[src/rtl/pipe_stage_hs.sv]
// Pipeline-boundary register with valid/ready handshake, optional two-entry skid buffer,
// synchronous flush that leaves a bubble, and a saturating bubble counter.
module pipe_stage_hs #(
  parameter int unsigned       DATA_W      = 32,
  parameter bit                SKID        = 1'b1,
  parameter logic [DATA_W-1:0] NOP_VAL     = '0,
  parameter bit                BUBBLE_ZERO = 1'b1,
  parameter int unsigned       CNT_W       = 16
) (
  input  logic              clock,
  input  logic              reset,
  input  logic              in_valid,
  output logic              in_ready,
  input  logic [DATA_W-1:0] in_data,
  output logic              out_valid,
  input  logic              out_ready,
  output logic [DATA_W-1:0] out_data,
  input  logic              flush,
  input  logic              count_clr,
  output logic [CNT_W-1:0]  bubble_count
);

  typedef enum logic [1:0] {EMPTY, ONE, TWO} state_e;

  localparam logic [CNT_W-1:0] CNT_MAX = '1;

  state_e            state_q, state_d;
  logic [DATA_W-1:0] main_q, main_d;
  logic [DATA_W-1:0] skid_q, skid_d;
  logic              rdy_q, rdy_d;
  logic [CNT_W-1:0]  cnt_q, cnt_d;
  logic              in_xfer, out_xfer;

  assign out_valid    = (state_q != EMPTY);
  // Without a skid entry, readiness must follow out_ready in the same cycle.
  assign in_ready     = SKID ? rdy_q : (out_ready | ~out_valid);
  assign in_xfer      = in_valid & in_ready;
  assign out_xfer     = out_valid & out_ready;
  assign out_data     = main_q;
  assign bubble_count = cnt_q;

  always_comb begin
    state_d = state_q;
    main_d  = main_q;
    skid_d  = skid_q;
    if (flush) begin
      state_d = EMPTY;
    end else begin
      case (state_q)
        EMPTY: begin
          if (in_xfer) begin
            state_d = ONE;
            main_d  = in_data;
          end
        end
        ONE: begin
          if (in_xfer && out_xfer) begin
            main_d = in_data;
          end else if (in_xfer) begin
            state_d = TWO;
            skid_d  = in_data;
          end else if (out_xfer) begin
            state_d = EMPTY;
          end
        end
        TWO: begin
          // Older payload is in main; the parked one moves up so order stays FIFO.
          if (out_xfer) begin
            state_d = ONE;
            main_d  = skid_q;
          end
        end
        default: state_d = EMPTY;
      endcase
    end
    if (BUBBLE_ZERO && (state_d == EMPTY)) begin
      main_d = NOP_VAL;
    end
  end

  always_comb begin
    rdy_d = (state_d != TWO);
    cnt_d = cnt_q;
    if (count_clr) begin
      cnt_d = '0;
    end else if (!out_valid && (cnt_q != CNT_MAX)) begin
      cnt_d = cnt_q + 1'b1;
    end
  end

  always_ff @(posedge clock or negedge reset) begin
    if (!reset) begin
      state_q <= EMPTY;
      main_q  <= NOP_VAL;
      rdy_q   <= 1'b1;
      cnt_q   <= '0;
    end else begin
      state_q <= state_d;
      main_q  <= main_d;
      rdy_q   <= rdy_d;
      cnt_q   <= cnt_d;
    end
  end

  // Skid payload is only meaningful while state is TWO, so it needs no reset.
  always_ff @(posedge clock) begin
    skid_q <= skid_d;
  end

endmodule
[config.mk]
export PLATFORM = ihp-sg13g2
export DESIGN_NAME = pipe_stage_hs
export DESIGN_NICKNAME = d
export VERILOG_FILES = /design/src/rtl/pipe_stage_hs.sv
export SDC_FILE = /design/constraint.sdc
export NUM_CORES = 1
export LEC_CHECK = 0
export ABC_AREA = 1
export BUFFER_PORTS_ARGS = -buffer_cell sg13g2_buf_4
export CAP_MARGIN = 40
export CORE_MARGIN = 35
export CORE_UTILIZATION = 43
export CTS_BUF_LIST = sg13g2_buf_16
export CTS_CLUSTER_SIZE = 6
export DETAILED_ROUTE_END_ITERATION = 6
export GPL_TIMING_DRIVEN = 0
export HOLD_SLACK_MARGIN = 0.08
export PLACE_DENSITY = 0.69
export SETUP_SLACK_MARGIN = 0.15
export SKIP_CTS_REPAIR_TIMING = 1
export SYNTH_ARGS = -nofsm -noshare
export SYNTH_HDL_FRONTEND = slang
export SYNTH_SLANG_ARGS = --single-unit
[constraint.sdc]
create_clock -name clock -period 1.4 [get_ports clock]
set_input_delay 0.07 -clock clock [delete_from_list [all_inputs] [get_ports clock]]
set_output_delay 0.07 -clock clock [all_outputs]
set_load 0.05 [all_outputs]
# == Word-level counts from Yosys, hierarchy flattened ==
# Index checks and enable logic that the tools add are counted.
# op_classes
addsub,1
multipliers,0
div,0
n_lt_le_gt_ge,0
eq_ne,8
n_shift,0
mux,15
bitwise_logic,4
reduce_logical,10
# ops
operator,count
$mux W32,5
$pmux W32 S3,1
$mux W16,2
$add A16 B1 Y16 const B,1
$ne A16 B16 Y1 const B,1
$mux W2,6
$ne A3 B3 Y1 const B,3
$pmux W2 S3,1
$reduce_and A5 Y1,1
$logic_not A2 Y1,2
$reduce_and A4 Y1,1
$reduce_bool A2 Y1,2
$reduce_bool A4 Y1,1
$and A1 B1 Y1,2
$eq A2 B1 Y1 const B,1
$eq A2 B2 Y1 const B,1
$logic_and A1 B1 Y1,2
$ne A2 B1 Y1 const B,1
$ne A2 B2 Y1 const B,1
$not A1 Y1,2
$logic_not A1 Y1,1
# totals
ff_bits,83
latchBits,0
ramBits,0
mem_bits_ro,0
in_bits,38
output_inout_bits,50
word_cells,43
n_memories,0

# == Logic depth before layout (Yosys ltp) ==
# Gate-level depths: netlist (run 1).
# logic_depth
word_depth,10
mapped_depth,12
ltp_nobuf,12

# == Least setup slack after synthesis (run 1) ==
# Ideal clock, no wire load.
# synth_path
kind,reg-to-reg
startpoint,"register cnt_q[0], in the netlist bubble_count[0]"
endpoint,"register cnt_q[14], in the netlist bubble_count[14]"
setup_time_ps,120
t_arrival_ps,1666
required_time_ps,1280
path_slack_ps,-386
stages_incl_launch_ff,13
synth_period_minus_slack_ps,1786
path_cell_list,dfrbpq_1 nand2_2 nor3_2 nand4_1 nor3_2 nand4_1 nor3_2 nand3_1 nand2_2 nand2_2 buf_4 nand2_1 nand2_1
# synth_between
elab_chain_len,3
# synth_rtl
item,line_no,text
"start, declared",31,"logic [CNT_W-1:0] cnt_q, cnt_d;"
"start signal, assigned",101,cnt_q <= cnt_d;
$add A16 B1 Y16 or $ne A16 B16 Y1 (tied branches),"87, 86",
$mux W16 or $logic_and A1 B1 Y1 (tied branches),86,end else if (!out_valid && (cnt_q != CNT_MAX)) begin
$mux W16 or $reduce_bool A2 Y1 (tied branches),--,
# Several ways; a longest one is shown, not always the timed one. The select of a mux whose other input is x is not followed.
# A chain may end at the register's enable or synchronous reset.

# == Final worst setup path (run 1) ==
# layout_path
startpoint,"register cnt_q[0], in the netlist bubble_count[0]"
endpoint,"register cnt_q[6], in the netlist bubble_count[6]"
# The elaborated chain is that of the path after synthesis.

==> results of run 1 <==
[stage by stage]
step	TNS (ns)	utilization (%)	area (um2)	power [uW]	worst slack (ns)
2_1_floorplan	-3.89	-	7520	4160	-0.284
6_report	-7.23	67.8	11000	7170	-0.721
3_5_place_dp	-10.20	55.5	9010	4500	-0.649
4_1_cts	-10.96	60.7	9850	7070	-0.668
5_1_grt	-9.20	67.8	11000	7390	-0.851
3_3_place_gp	-6.17	54.0	8760	4440	-0.447
[cells in the final DEF (no fill, tap or decap)]
master / count
buf_8: 5
dfrbpq_2: 4
dlygate4sd3_1: 33
a21oi_2: 1
inv_1: 52
nand2_1: 101
nor4_2: 1
nor2b_2: 1
nand2b_1: 12
nand3_1: 16
nand4_1: 4
inv_2: 3
and3_1: 1
dfrbpq_1: 79
nor2_2: 3
mux2_1: 10
nor3_2: 4
nor3_1: 14
buf_1: 59
nor2_1: 42
o21ai_1: 22
tiehi: 32
a21oi_1: 66
nor2b_1: 10
buf_16: 19
nand2_2: 15
buf_2: 17
buf_4: 99
[area by class of cell]
class	instances	area, um2
tie cells	32	232
clock buffers	17	771
clock inverters	13	70.8
flip-flops and latches	83	4070
repair buffers	188	2520
plain buffers	27	245
inverters	42	234
multi-input cells	323	2860
fillers	770	5220
[worst register-to-register path, delay by kind of cell (launching register included)]
kind / cells / stage delay [ns]
buffers and inverters: 15 / 1.16
flip-flops: 1 / 0.19
AND/OR/NAND/NOR: 8 / 0.66
[final timing paths]
path / startpoint / end / depth (start not counted)
hold / removal: flush / state_q[1] / 4
max in group asynchronous: reset / bubble_count[0] / 4
min in group asynchronous: reset / bubble_count[8] / 2
setup reg to reg: bubble_count[0] / bubble_count[6] / 23
hold reg to reg: skid_q[14] / skid_q[14] / 2
setup / recovery: bubble_count[0] / bubble_count[6] / 23
[report_power, final]
part           switching (uW)  internal, uW
Sequential               81.9          3610
Combinational             494           428
Clock                     776          1780
Total                    1350          5810
[sequential cells by signal (all words and copies together) (netlist names)]
signal        count
skid_q           32
state_q           2
bubble_count     16
out_data         32
in_ready          1
[cell families (layout without fill, tap and decap cells)]
kind of cell	after synthesis	count (layout)	share of synthesized area (%)
AO/OA/AOI/OAI	89	89	11.1
buffers and inverters	69	287	5.96
flip-flops	83	83	55.8
multiplexers	10	10	2.49
other	1	32	0.0997
AND/OR/NAND/NOR	224	224	24.5
[metal layers]
| metal | share of wire [%] | wire length [um] |
|---|---|---|
| Metal2 | 54 | 10500 |
| Metal5 | 0.099 | 19 |
| Metal3 | 42 | 8100 |
| Metal4 | 3.5 | 667 |
==> results.sh, run 1 <==
export IMPL_path_clk_slew_ns=0.02
export IMPL_fanout_violations=1
export IMPL_drtPass1Iterations=4
export IMPL_leakage_uw=0.423
export IMPL_status="finished, violations left"
export IMPL_clockBufferDepth=2
export IMPL_cts_buffers=17
export IMPL_die_y_um=200
export IMPL_route_detailed_drc=0
export IMPL_ir_drop_v=0.00819
export IMPL_critPathSlowestCell="dfrbpq_2"
export IMPL_initial_core_util_pct=44.9
export IMPL_syn_inst=476
export IMPL_root_buffer="buf_16"
export IMPL_fmax_ghz=0.471
export IMPL_synthFlopType="dfrbpq_1"
export IMPL_synth_common_cells="nand2_1 (113), dfrbpq_1 (83), a21oi_1 (67)"
export IMPL_end_kind="flop"
export IMPL_grt_pass1_vias=3694
export IMPL_synth_most_common_cell="nand2_1"
export IMPL_crit_required_ns=1.49
export IMPL_netlist_area_leader_share_pct=55.8
export IMPL_ys_seq_area_share_pct=55.8
export IMPL_die_area_um2=40100
export IMPL_synth_top_area_cell="dfrbpq_1"
export IMPL_io_pins=88
export IMPL_rsz0062_at_grt="yes"
export IMPL_numPortBuffers=86
export IMPL_crit_family="buffers and inverters"
export IMPL_crit_type="flop to flop"
export IMPL_rrSetupSlack_ns=-0.72
export IMPL_critPathBufInv=15
export IMPL_synth_warnings=1
export IMPL_cp_common_cell="buf_1"
export IMPL_row_count=33
export IMPL_cap_violations=0
export IMPL_final_period_utilization_pct=151
export IMPL_hold_class="primary input to flop"
export IMPL_routed_wl_um=19300
export IMPL_via_per_inst=5.45
export IMPL_hold_ws_ns=0.105
export IMPL_globalRoutemetal2Util_pct=15.2
export IMPL_fp_coreArea_um2=16200
export IMPL_layout_drive_gt1_share_pct=23.7
export IMPL_busiest_layer="Metal2"
export IMPL_ys_ff_latch=83
export IMPL_grt_max_degree=17
export IMPL_p_per_area_nw_per_um2=651
export IMPL_antennaDiodeCount=0
export IMPL_n_tap_cell=0
export IMPL_die_w_um=200
export IMPL_clock_skew_ns=0.00802
export IMPL_finalNetCount=752
export IMPL_synth_area_leaders="dfrbpq_1 (56%), nand2_1 (11%), a21oi_1 (8.3%)"
export IMPL_final_cells=725
export IMPL_maxSlewViolCount=0
export IMPL_crit_path_cell_trace="nand2_2, nor3_2, buf_1, buf_1, buf_1, buf_1, buf_1, buf_1, buf_1, buf_1, buf_1, buf_1, buf_1, buf_1, buf_1, nand2_1, inv_2, nand2_1, inv_1, nor2_1, nor3_1, nand2_1, nand2_1"
export IMPL_cts_max_level=4
export IMPL_violations="fanout limit, setup timing"
export IMPL_drt_antenna_violating_nets=0
export IMPL_gp_congestion=0.515
export IMPL_synth_cell_type_count=20
export IMPL_synthesis_area_um2=7280
export IMPL_final_hold_viol_count=0
export IMPL_vias=3953
export IMPL_antenna_found_initial=0
export IMPL_grt_use_metal4_pct=0.121
export IMPL_start_kind="flop"
export IMPL_drt_iter0_markers=206
export IMPL_fin_ws_ns=-0.721
export IMPL_cts_sinks=83
export IMPL_overflow=0
export IMPL_wl_per_cell_um=26.6
export IMPL_grt_util_metal3_pct=9.37
export IMPL_grt_usage_pct=6.00
export IMPL_dpl_hpwl_um=14000
export IMPL_fin_crit_ns=2.12
export IMPL_critPathMaxStageDelay_ns=0.19
export IMPL_area_growth_pct=51.1
export IMPL_clk_latency_ns=0.22
export IMPL_cts_tree="built"
export IMPL_syn_avg_cell_area_um2=15.3
export IMPL_worstPathMaxFanout=3
export IMPL_cp_arrival_ns=2.21
export IMPL_tightest_slew_ns=0.277
export IMPL_finalSetupViolCount=16
export IMPL_grt_pass1_wl_um=26600
export IMPL_relSlewSlack_pct=89.0
export IMPL_placedCellCount=627
(Power assumes the default switching activity.)
==> inputs of run 2 (changes only) <==
SKIP_CTS_REPAIR_TIMING = not set   (was 1)
==> run 2 against run 1 <==
  * The run still ends with fanout limit, setup timing unresolved
  * Global-route usage up 0.23 points
  * Critical path type is now flop to output port
  * Sequential power about the same
  * Die area unchanged
  * Worst setup slack improved by 0.17 ns
  * Power rose by 1.2%
  * Non-clock buffer count is 27 higher
  * Register-to-register slack better by 0.18 ns
==> results.sh, run 2 (same netlist as run 1, synthesis figures left out) <==
export IMPL_vias=4133
export IMPL_via_per_inst=5.50
export IMPL_overflow=0
export IMPL_end_kind="output port"
export IMPL_grt_pass1_wl_um=27900
export IMPL_route_detailed_drc=0
export IMPL_grt_max_degree=17
export IMPL_p_clk_share_pct=35.3
export IMPL_clk_latency_ns=0.22
export IMPL_p_int_uw=5860
export IMPL_p_per_area_nw_per_um2=639
export IMPL_dr_wl_metal3_um=8380
export IMPL_cp_arrival_ns=1.88
export IMPL_power_frac_seq_pct=50.9
export IMPL_die_area_um2=40100
export IMPL_drt_iter0_markers=263
export IMPL_layout_drive_gt1_share_pct=24.5
export IMPL_final_period_utilization_pct=139
export IMPL_io_pins=88
export IMPL_clockBufferDepth=2
export IMPL_final_cell_mix="nand2_1 (98), buf_4 (96), buf_1 (86), dfrbpq_1 (78), a21oi_1 (66)"
export IMPL_cts_tree="built"
export IMPL_row_count=33
export IMPL_worstPathMaxFanout=4
export IMPL_p_sw_uw=1390
export IMPL_n_tap_cell=0
export IMPL_cap_violations=0
export IMPL_fmax_ghz=0.513
export IMPL_initial_core_util_pct=44.9
export IMPL_cts_max_level=4
export IMPL_crit_required_ns=1.33
export IMPL_clock_skew_ns=0.00829
export IMPL_swShare_pct=19.2
export IMPL_min_path_cells=4
export IMPL_p_comb_share_pct=13.8
export IMPL_reg2reg_depth=23
export IMPL_hold_ws_ns=0.106
export IMPL_dr_wl_metal4_um=936
export IMPL_ir_drop_v=0.00616
export IMPL_area_growth_pct=55.9
export IMPL_grt_usage_pct=6.24
export IMPL_drt_antenna_violating_nets=0
export IMPL_gp_congestion=0.515
export IMPL_numPortBuffers=86
export IMPL_relSlewSlack_pct=89.0
export IMPL_cts_buffers=17
export IMPL_fin_ws_ns=-0.550
export IMPL_die_y_um=200
export IMPL_maxSlewViolCount=0
export IMPL_dpl_hpwl_um=14000
export IMPL_final_hold_viol_count=0
export IMPL_crit_type="flop to output port"
export IMPL_fin_crit_ns=1.95
export IMPL_leakage_uw=0.410
export IMPL_fp_coreArea_um2=16200
export IMPL_routed_wl_um=20400
export IMPL_power_uw=7250
export IMPL_violations="fanout limit, setup timing"
export IMPL_grt_pass1_vias=3960
export IMPL_root_buffer="buf_16"
export IMPL_post_route_util_pct=70.0
export IMPL_antenna_found_initial=0
export IMPL_finalNetCount=779
export IMPL_rsz0062_at_grt="yes"
export IMPL_die_w_um=200
export IMPL_tightest_slew_ns=0.276
export IMPL_status="finished, violations left"
export IMPL_highest_layer="Metal4"
export IMPL_path_clk_slew_ns=0.02
export IMPL_cts_sinks=83
export IMPL_hold_class="primary input to flop"
export IMPL_start_kind="flop"
export IMPL_antennaDiodeCount=0
export IMPL_final_common_cell="nand2_1"
export IMPL_finalSetupViolCount=17
export IMPL_wl_metal2_um=11100
export IMPL_drtPass1Iterations=4
export IMPL_final_setup_tns_ns=-7.47
export IMPL_wl_per_cell_um=27.1
export IMPL_fanout_violations=1
[run 2: what timing repair did]
item	in CTS	in global routing
endpoints found under the setup margin	57	69
hold endpoints to repair	33	0
setup buffers	24	38
hold buffers	33	0
pin swaps	11	15
resized for setup	33	65
[run 2: cell type report]
class	count	area, um2
plain buffers	27	254
clock buffers	17	771
clock inverters	13	70.8
fillers	736	4870
inverters	42	240
multi-input cells	323	2900
flip-flops and latches	83	4080
tie cells	32	232
repair buffers	215	2820
[run 2: final timing paths]
path,startpoint,end,slack (ns)
min in group asynchronous,reset,bubble_count[8],0.20
max in group asynchronous,reset,bubble_count[6],0.59
worst max register to register,bubble_count[0],bubble_count[1],-0.54
worst max-delay path,bubble_count[0],bubble_count[0],-0.55
worst min register to register,skid_q[14],skid_q[14],0.29
worst min-delay path,flush,in_ready,0.11
[run 2: worst max-delay path, stage by stage (launching register included)]
cell and delay (ns):
dfrbpq_2 0.19, buf_1 0.08, buf_1 0.07, buf_1 0.08
buf_1 0.06, buf_1 0.06, buf_1 0.08, buf_1 0.07
buf_1 0.07, buf_1 0.06, buf_1 0.07, buf_1 0.07
buf_1 0.07, buf_1 0.08, buf_1 0.07, buf_1 0.08
buf_1 0.08, buf_1 0.08, buf_2 0.09, buf_8 0.08
buf_8 0.08
[run 2: power groups by stage]
stage               sequential [uW]  clock, uW  combinational (uW)
floorplan                      3820          0                 341
global placement               3700          0                 733
detailed placement             3720          0                 783
CTS                            3690       2590                 884
global route                   3710       2680                1080
finish                         3690       2560                 999
[run 2: through the flow]
step	cell area, um2	worst slack (ns)	std cells
after floorplan	7520	-0.284	507
after global placement	8760	-0.447	593
final	11400	-0.550	752
after CTS	10700	-0.292	714
after detailed placement	9010	-0.649	627
after global routing	11400	-0.659	752
[run 2: per-layer routing]
layer	track usage, %	vias up
Metal2	15.8	1868
Metal5	0	-
Metal4	0.199	0
Metal3	9.63	154
Metal1	-	2111
==> inputs of run 3 (changes only) <==
BUFFER_PORTS_ARGS = -buffer_cell sg13g2_buf_2   (was -buffer_cell sg13g2_buf_4)
==> run 3 against run 2 <==
  * Largest power group unchanged
  * The flow still finishes with violations (fanout limit, setup timing)
  * Flip-flop and latch count is the same
  * Clock-buffer cell count is the same
  * Sequential power is essentially flat
  * Core utilization shrank 4.1 points
==> results.sh, run 3 (same netlist as run 1, synthesis figures left out) <==
export IMPL_status="finished, violations left"
export IMPL_violations="fanout limit, setup timing"
export IMPL_grt_usage_pct=6.14
export IMPL_final_cell_mix="buf_2 (106), nand2_1 (97), dfrbpq_1 (78), buf_1 (70), a21oi_1 (66)"
export IMPL_drtPass1Iterations=4
export IMPL_dr_wl_metal3_um=8130
export IMPL_final_area_um2=10700
export IMPL_path_clk_slew_ns=0.02
export IMPL_highest_layer="Metal4"
export IMPL_p_sw_uw=1360
export IMPL_crit_type="flop to flop"
export IMPL_fp_coreArea_um2=16200
export IMPL_drt_iter0_markers=178
export IMPL_dr_wl_metal4_um=525
export IMPL_route_detailed_drc=0
export IMPL_wl_per_cell_um=26.0
export IMPL_cp_arrival_ns=1.79
export IMPL_die_area_um2=40100
export IMPL_rrSetupSlack_ns=-0.29
export IMPL_layout_drive_gt1_share_pct=25.0
export IMPL_antennaDiodeCount=0
export IMPL_cts_max_level=4
export IMPL_power_uw=7120
export IMPL_cts_tree="built"
export IMPL_p_comb_share_pct=12.2
export IMPL_gp_congestion=0.518
export IMPL_power_frac_seq_pct=51.7
export IMPL_clock_skew_ns=0.00629
export IMPL_placedCellCount=628
export IMPL_root_buffer="buf_16"
export IMPL_cap_violations=0
export IMPL_final_common_cell="buf_2"
export IMPL_cp_common_cell="buf_1"
export IMPL_via_per_inst=5.43
export IMPL_hold_ws_ns=0.133
export IMPL_cts_buffers=17
export IMPL_fin_crit_ns=1.69
export IMPL_fanout_violations=1
export IMPL_reg2reg_depth=21
export IMPL_clk_latency_ns=0.21
export IMPL_final_hold_viol_count=0
export IMPL_critPathMaxStageDelay_ns=0.19
export IMPL_antenna_found_initial=0
export IMPL_end_kind="flop"
export IMPL_crit_required_ns=1.50
export IMPL_drt_antenna_violating_nets=0
export IMPL_swShare_pct=19.1
export IMPL_leakage_uw=0.430
export IMPL_final_cells=740
export IMPL_grt_pass1_vias=4029
export IMPL_dpl_hpwl_um=13800
export IMPL_routed_wl_um=19200
export IMPL_ir_drop_v=0.0161
export IMPL_area_growth_pct=46.8
export IMPL_worstPathMaxFanout=3
export IMPL_hold_class="primary input to flop"
export IMPL_p_int_uw=5760
export IMPL_r2r_start="bubble_count[3]"
export IMPL_rsz0062_at_grt="yes"
export IMPL_hold_start="in_valid"
export IMPL_hold_end="in_ready"
export IMPL_fmax_ghz=0.592
export IMPL_grt_pass1_wl_um=27500
export IMPL_clockBufferDepth=2
export IMPL_maxSlewViolCount=0
export IMPL_reg2reg_to="bubble_count[3]"
export IMPL_fin_ws_ns=-0.290
export IMPL_relSlewSlack_pct=89.4
export IMPL_die_y_um=200
export IMPL_n_tap_cell=0
export IMPL_grt_max_degree=17
export IMPL_placed_cell_area_um2=8550
export IMPL_numPortBuffers=86
export IMPL_overflow=0
export IMPL_p_clk_share_pct=36.1
export IMPL_cts_sinks=83
export IMPL_vias=4017
export IMPL_wl_metal2_um=10600
export IMPL_final_period_utilization_pct=121
export IMPL_start_kind="flop"
export IMPL_critPathSlowestCell="dfrbpq_2"
export IMPL_min_path_cells=3
export IMPL_die_w_um=200
export IMPL_io_pins=88
export IMPL_finalNetCount=767
export IMPL_finalSetupViolCount=16
export IMPL_tightest_slew_ns=0.266
export IMPL_initial_core_util_pct=44.9
export IMPL_crit_path_cell_trace="buf_1, buf_1, buf_1, buf_1, buf_1, buf_1, buf_1, buf_1, buf_1, buf_1, buf_1, buf_1, buf_1, buf_1, buf_1, buf_1, buf_2, nor2_2, nor3_2, nand2_1, nand2_1"
export IMPL_p_per_area_nw_per_um2=667
export IMPL_row_count=33
## run 3: cell types whose count changed in the layout (fill, tap and decap cells not counted), moves of 2 or more
| cell | before | now |
|---|---|---|
| buf_1 | 86 | 70 |
| buf_16 | 20 | 18 |
| buf_2 | 13 | 106 |
| buf_4 | 96 | 12 |
| buf_8 | 11 | 7 |
| inv_1 | 49 | 51 |
| inv_2 | 6 | 4 |
## run 3: cell type report
class | count | area (um2)
clock buffer | 17 | 771
clock inverter | 13 | 70.8
timing repair buffer | 203 | 2190
tie | 32 | 232
buffer | 27 | 221
fill | 801 | 5540
inverter | 42 | 236
multi-input combinational | 323 | 2890
sequential | 83 | 4080
## run 3: how the worst max path moves through the flow
stage | cells after the start | endpoint | from
floorplan | 12 | bubble_count[14] | bubble_count[0]
global placement | 12 | bubble_count[12] | bubble_count[0]
detailed placement | 13 | bubble_count[12] | bubble_count[0]
CTS | 15 | bubble_count[12] | bubble_count[1]
global route | 21 | bubble_count[3] | bubble_count[3]
finish | 21 | bubble_count[3] | bubble_count[3]
## run 3: metrics by stage
step	setup TNS, ns	setup WS, ns	util, %
3_3_place_gp	-6.28	-0.454	51.1
5_1_grt	-5.92	-0.492	65.9
2_1_floorplan	-3.89	-0.284	-
4_1_cts	-3.35	-0.238	62.9
6_report	-3.55	-0.290	65.9
3_5_place_dp	-11.28	-0.708	52.7
## run 3: repair_timing
| action | in CTS | in global routing |
|---|---|---|
| endpoints found under the hold margin | 33 | 2 |
| setup endpoints to repair | 62 | 70 |
| gates resized for setup | 33 | 58 |
| setup buffers | 19 | 29 |
| pin swaps | 11 | 19 |
| hold buffers | 33 | 1 |
## run 3: power groups by stage
stage	logic (uW)	registers (uW)	clock network, uW
6_report	869	3680	2570
5_1_grt	945	3700	2700
4_1_cts	828	3680	2610
3_5_place_dp	725	3710	0
3_3_place_gp	676	3700	0
2_1_floorplan	341	3820	0
## run 3: worst max-delay path: cells and delay by family, from the launching register on
kind	cells	cell delay (ns)
and+or+nand+nor	4	0.22
DFF	1	0.19
buffers and inverters	17	1.15
## run 3: routing by layer
metal,vias to the layer above,track usage [%]
Metal5,-,0
Metal4,0,0.199
Metal3,93,9.58
Metal2,1838,15.4
Metal1,2086,-
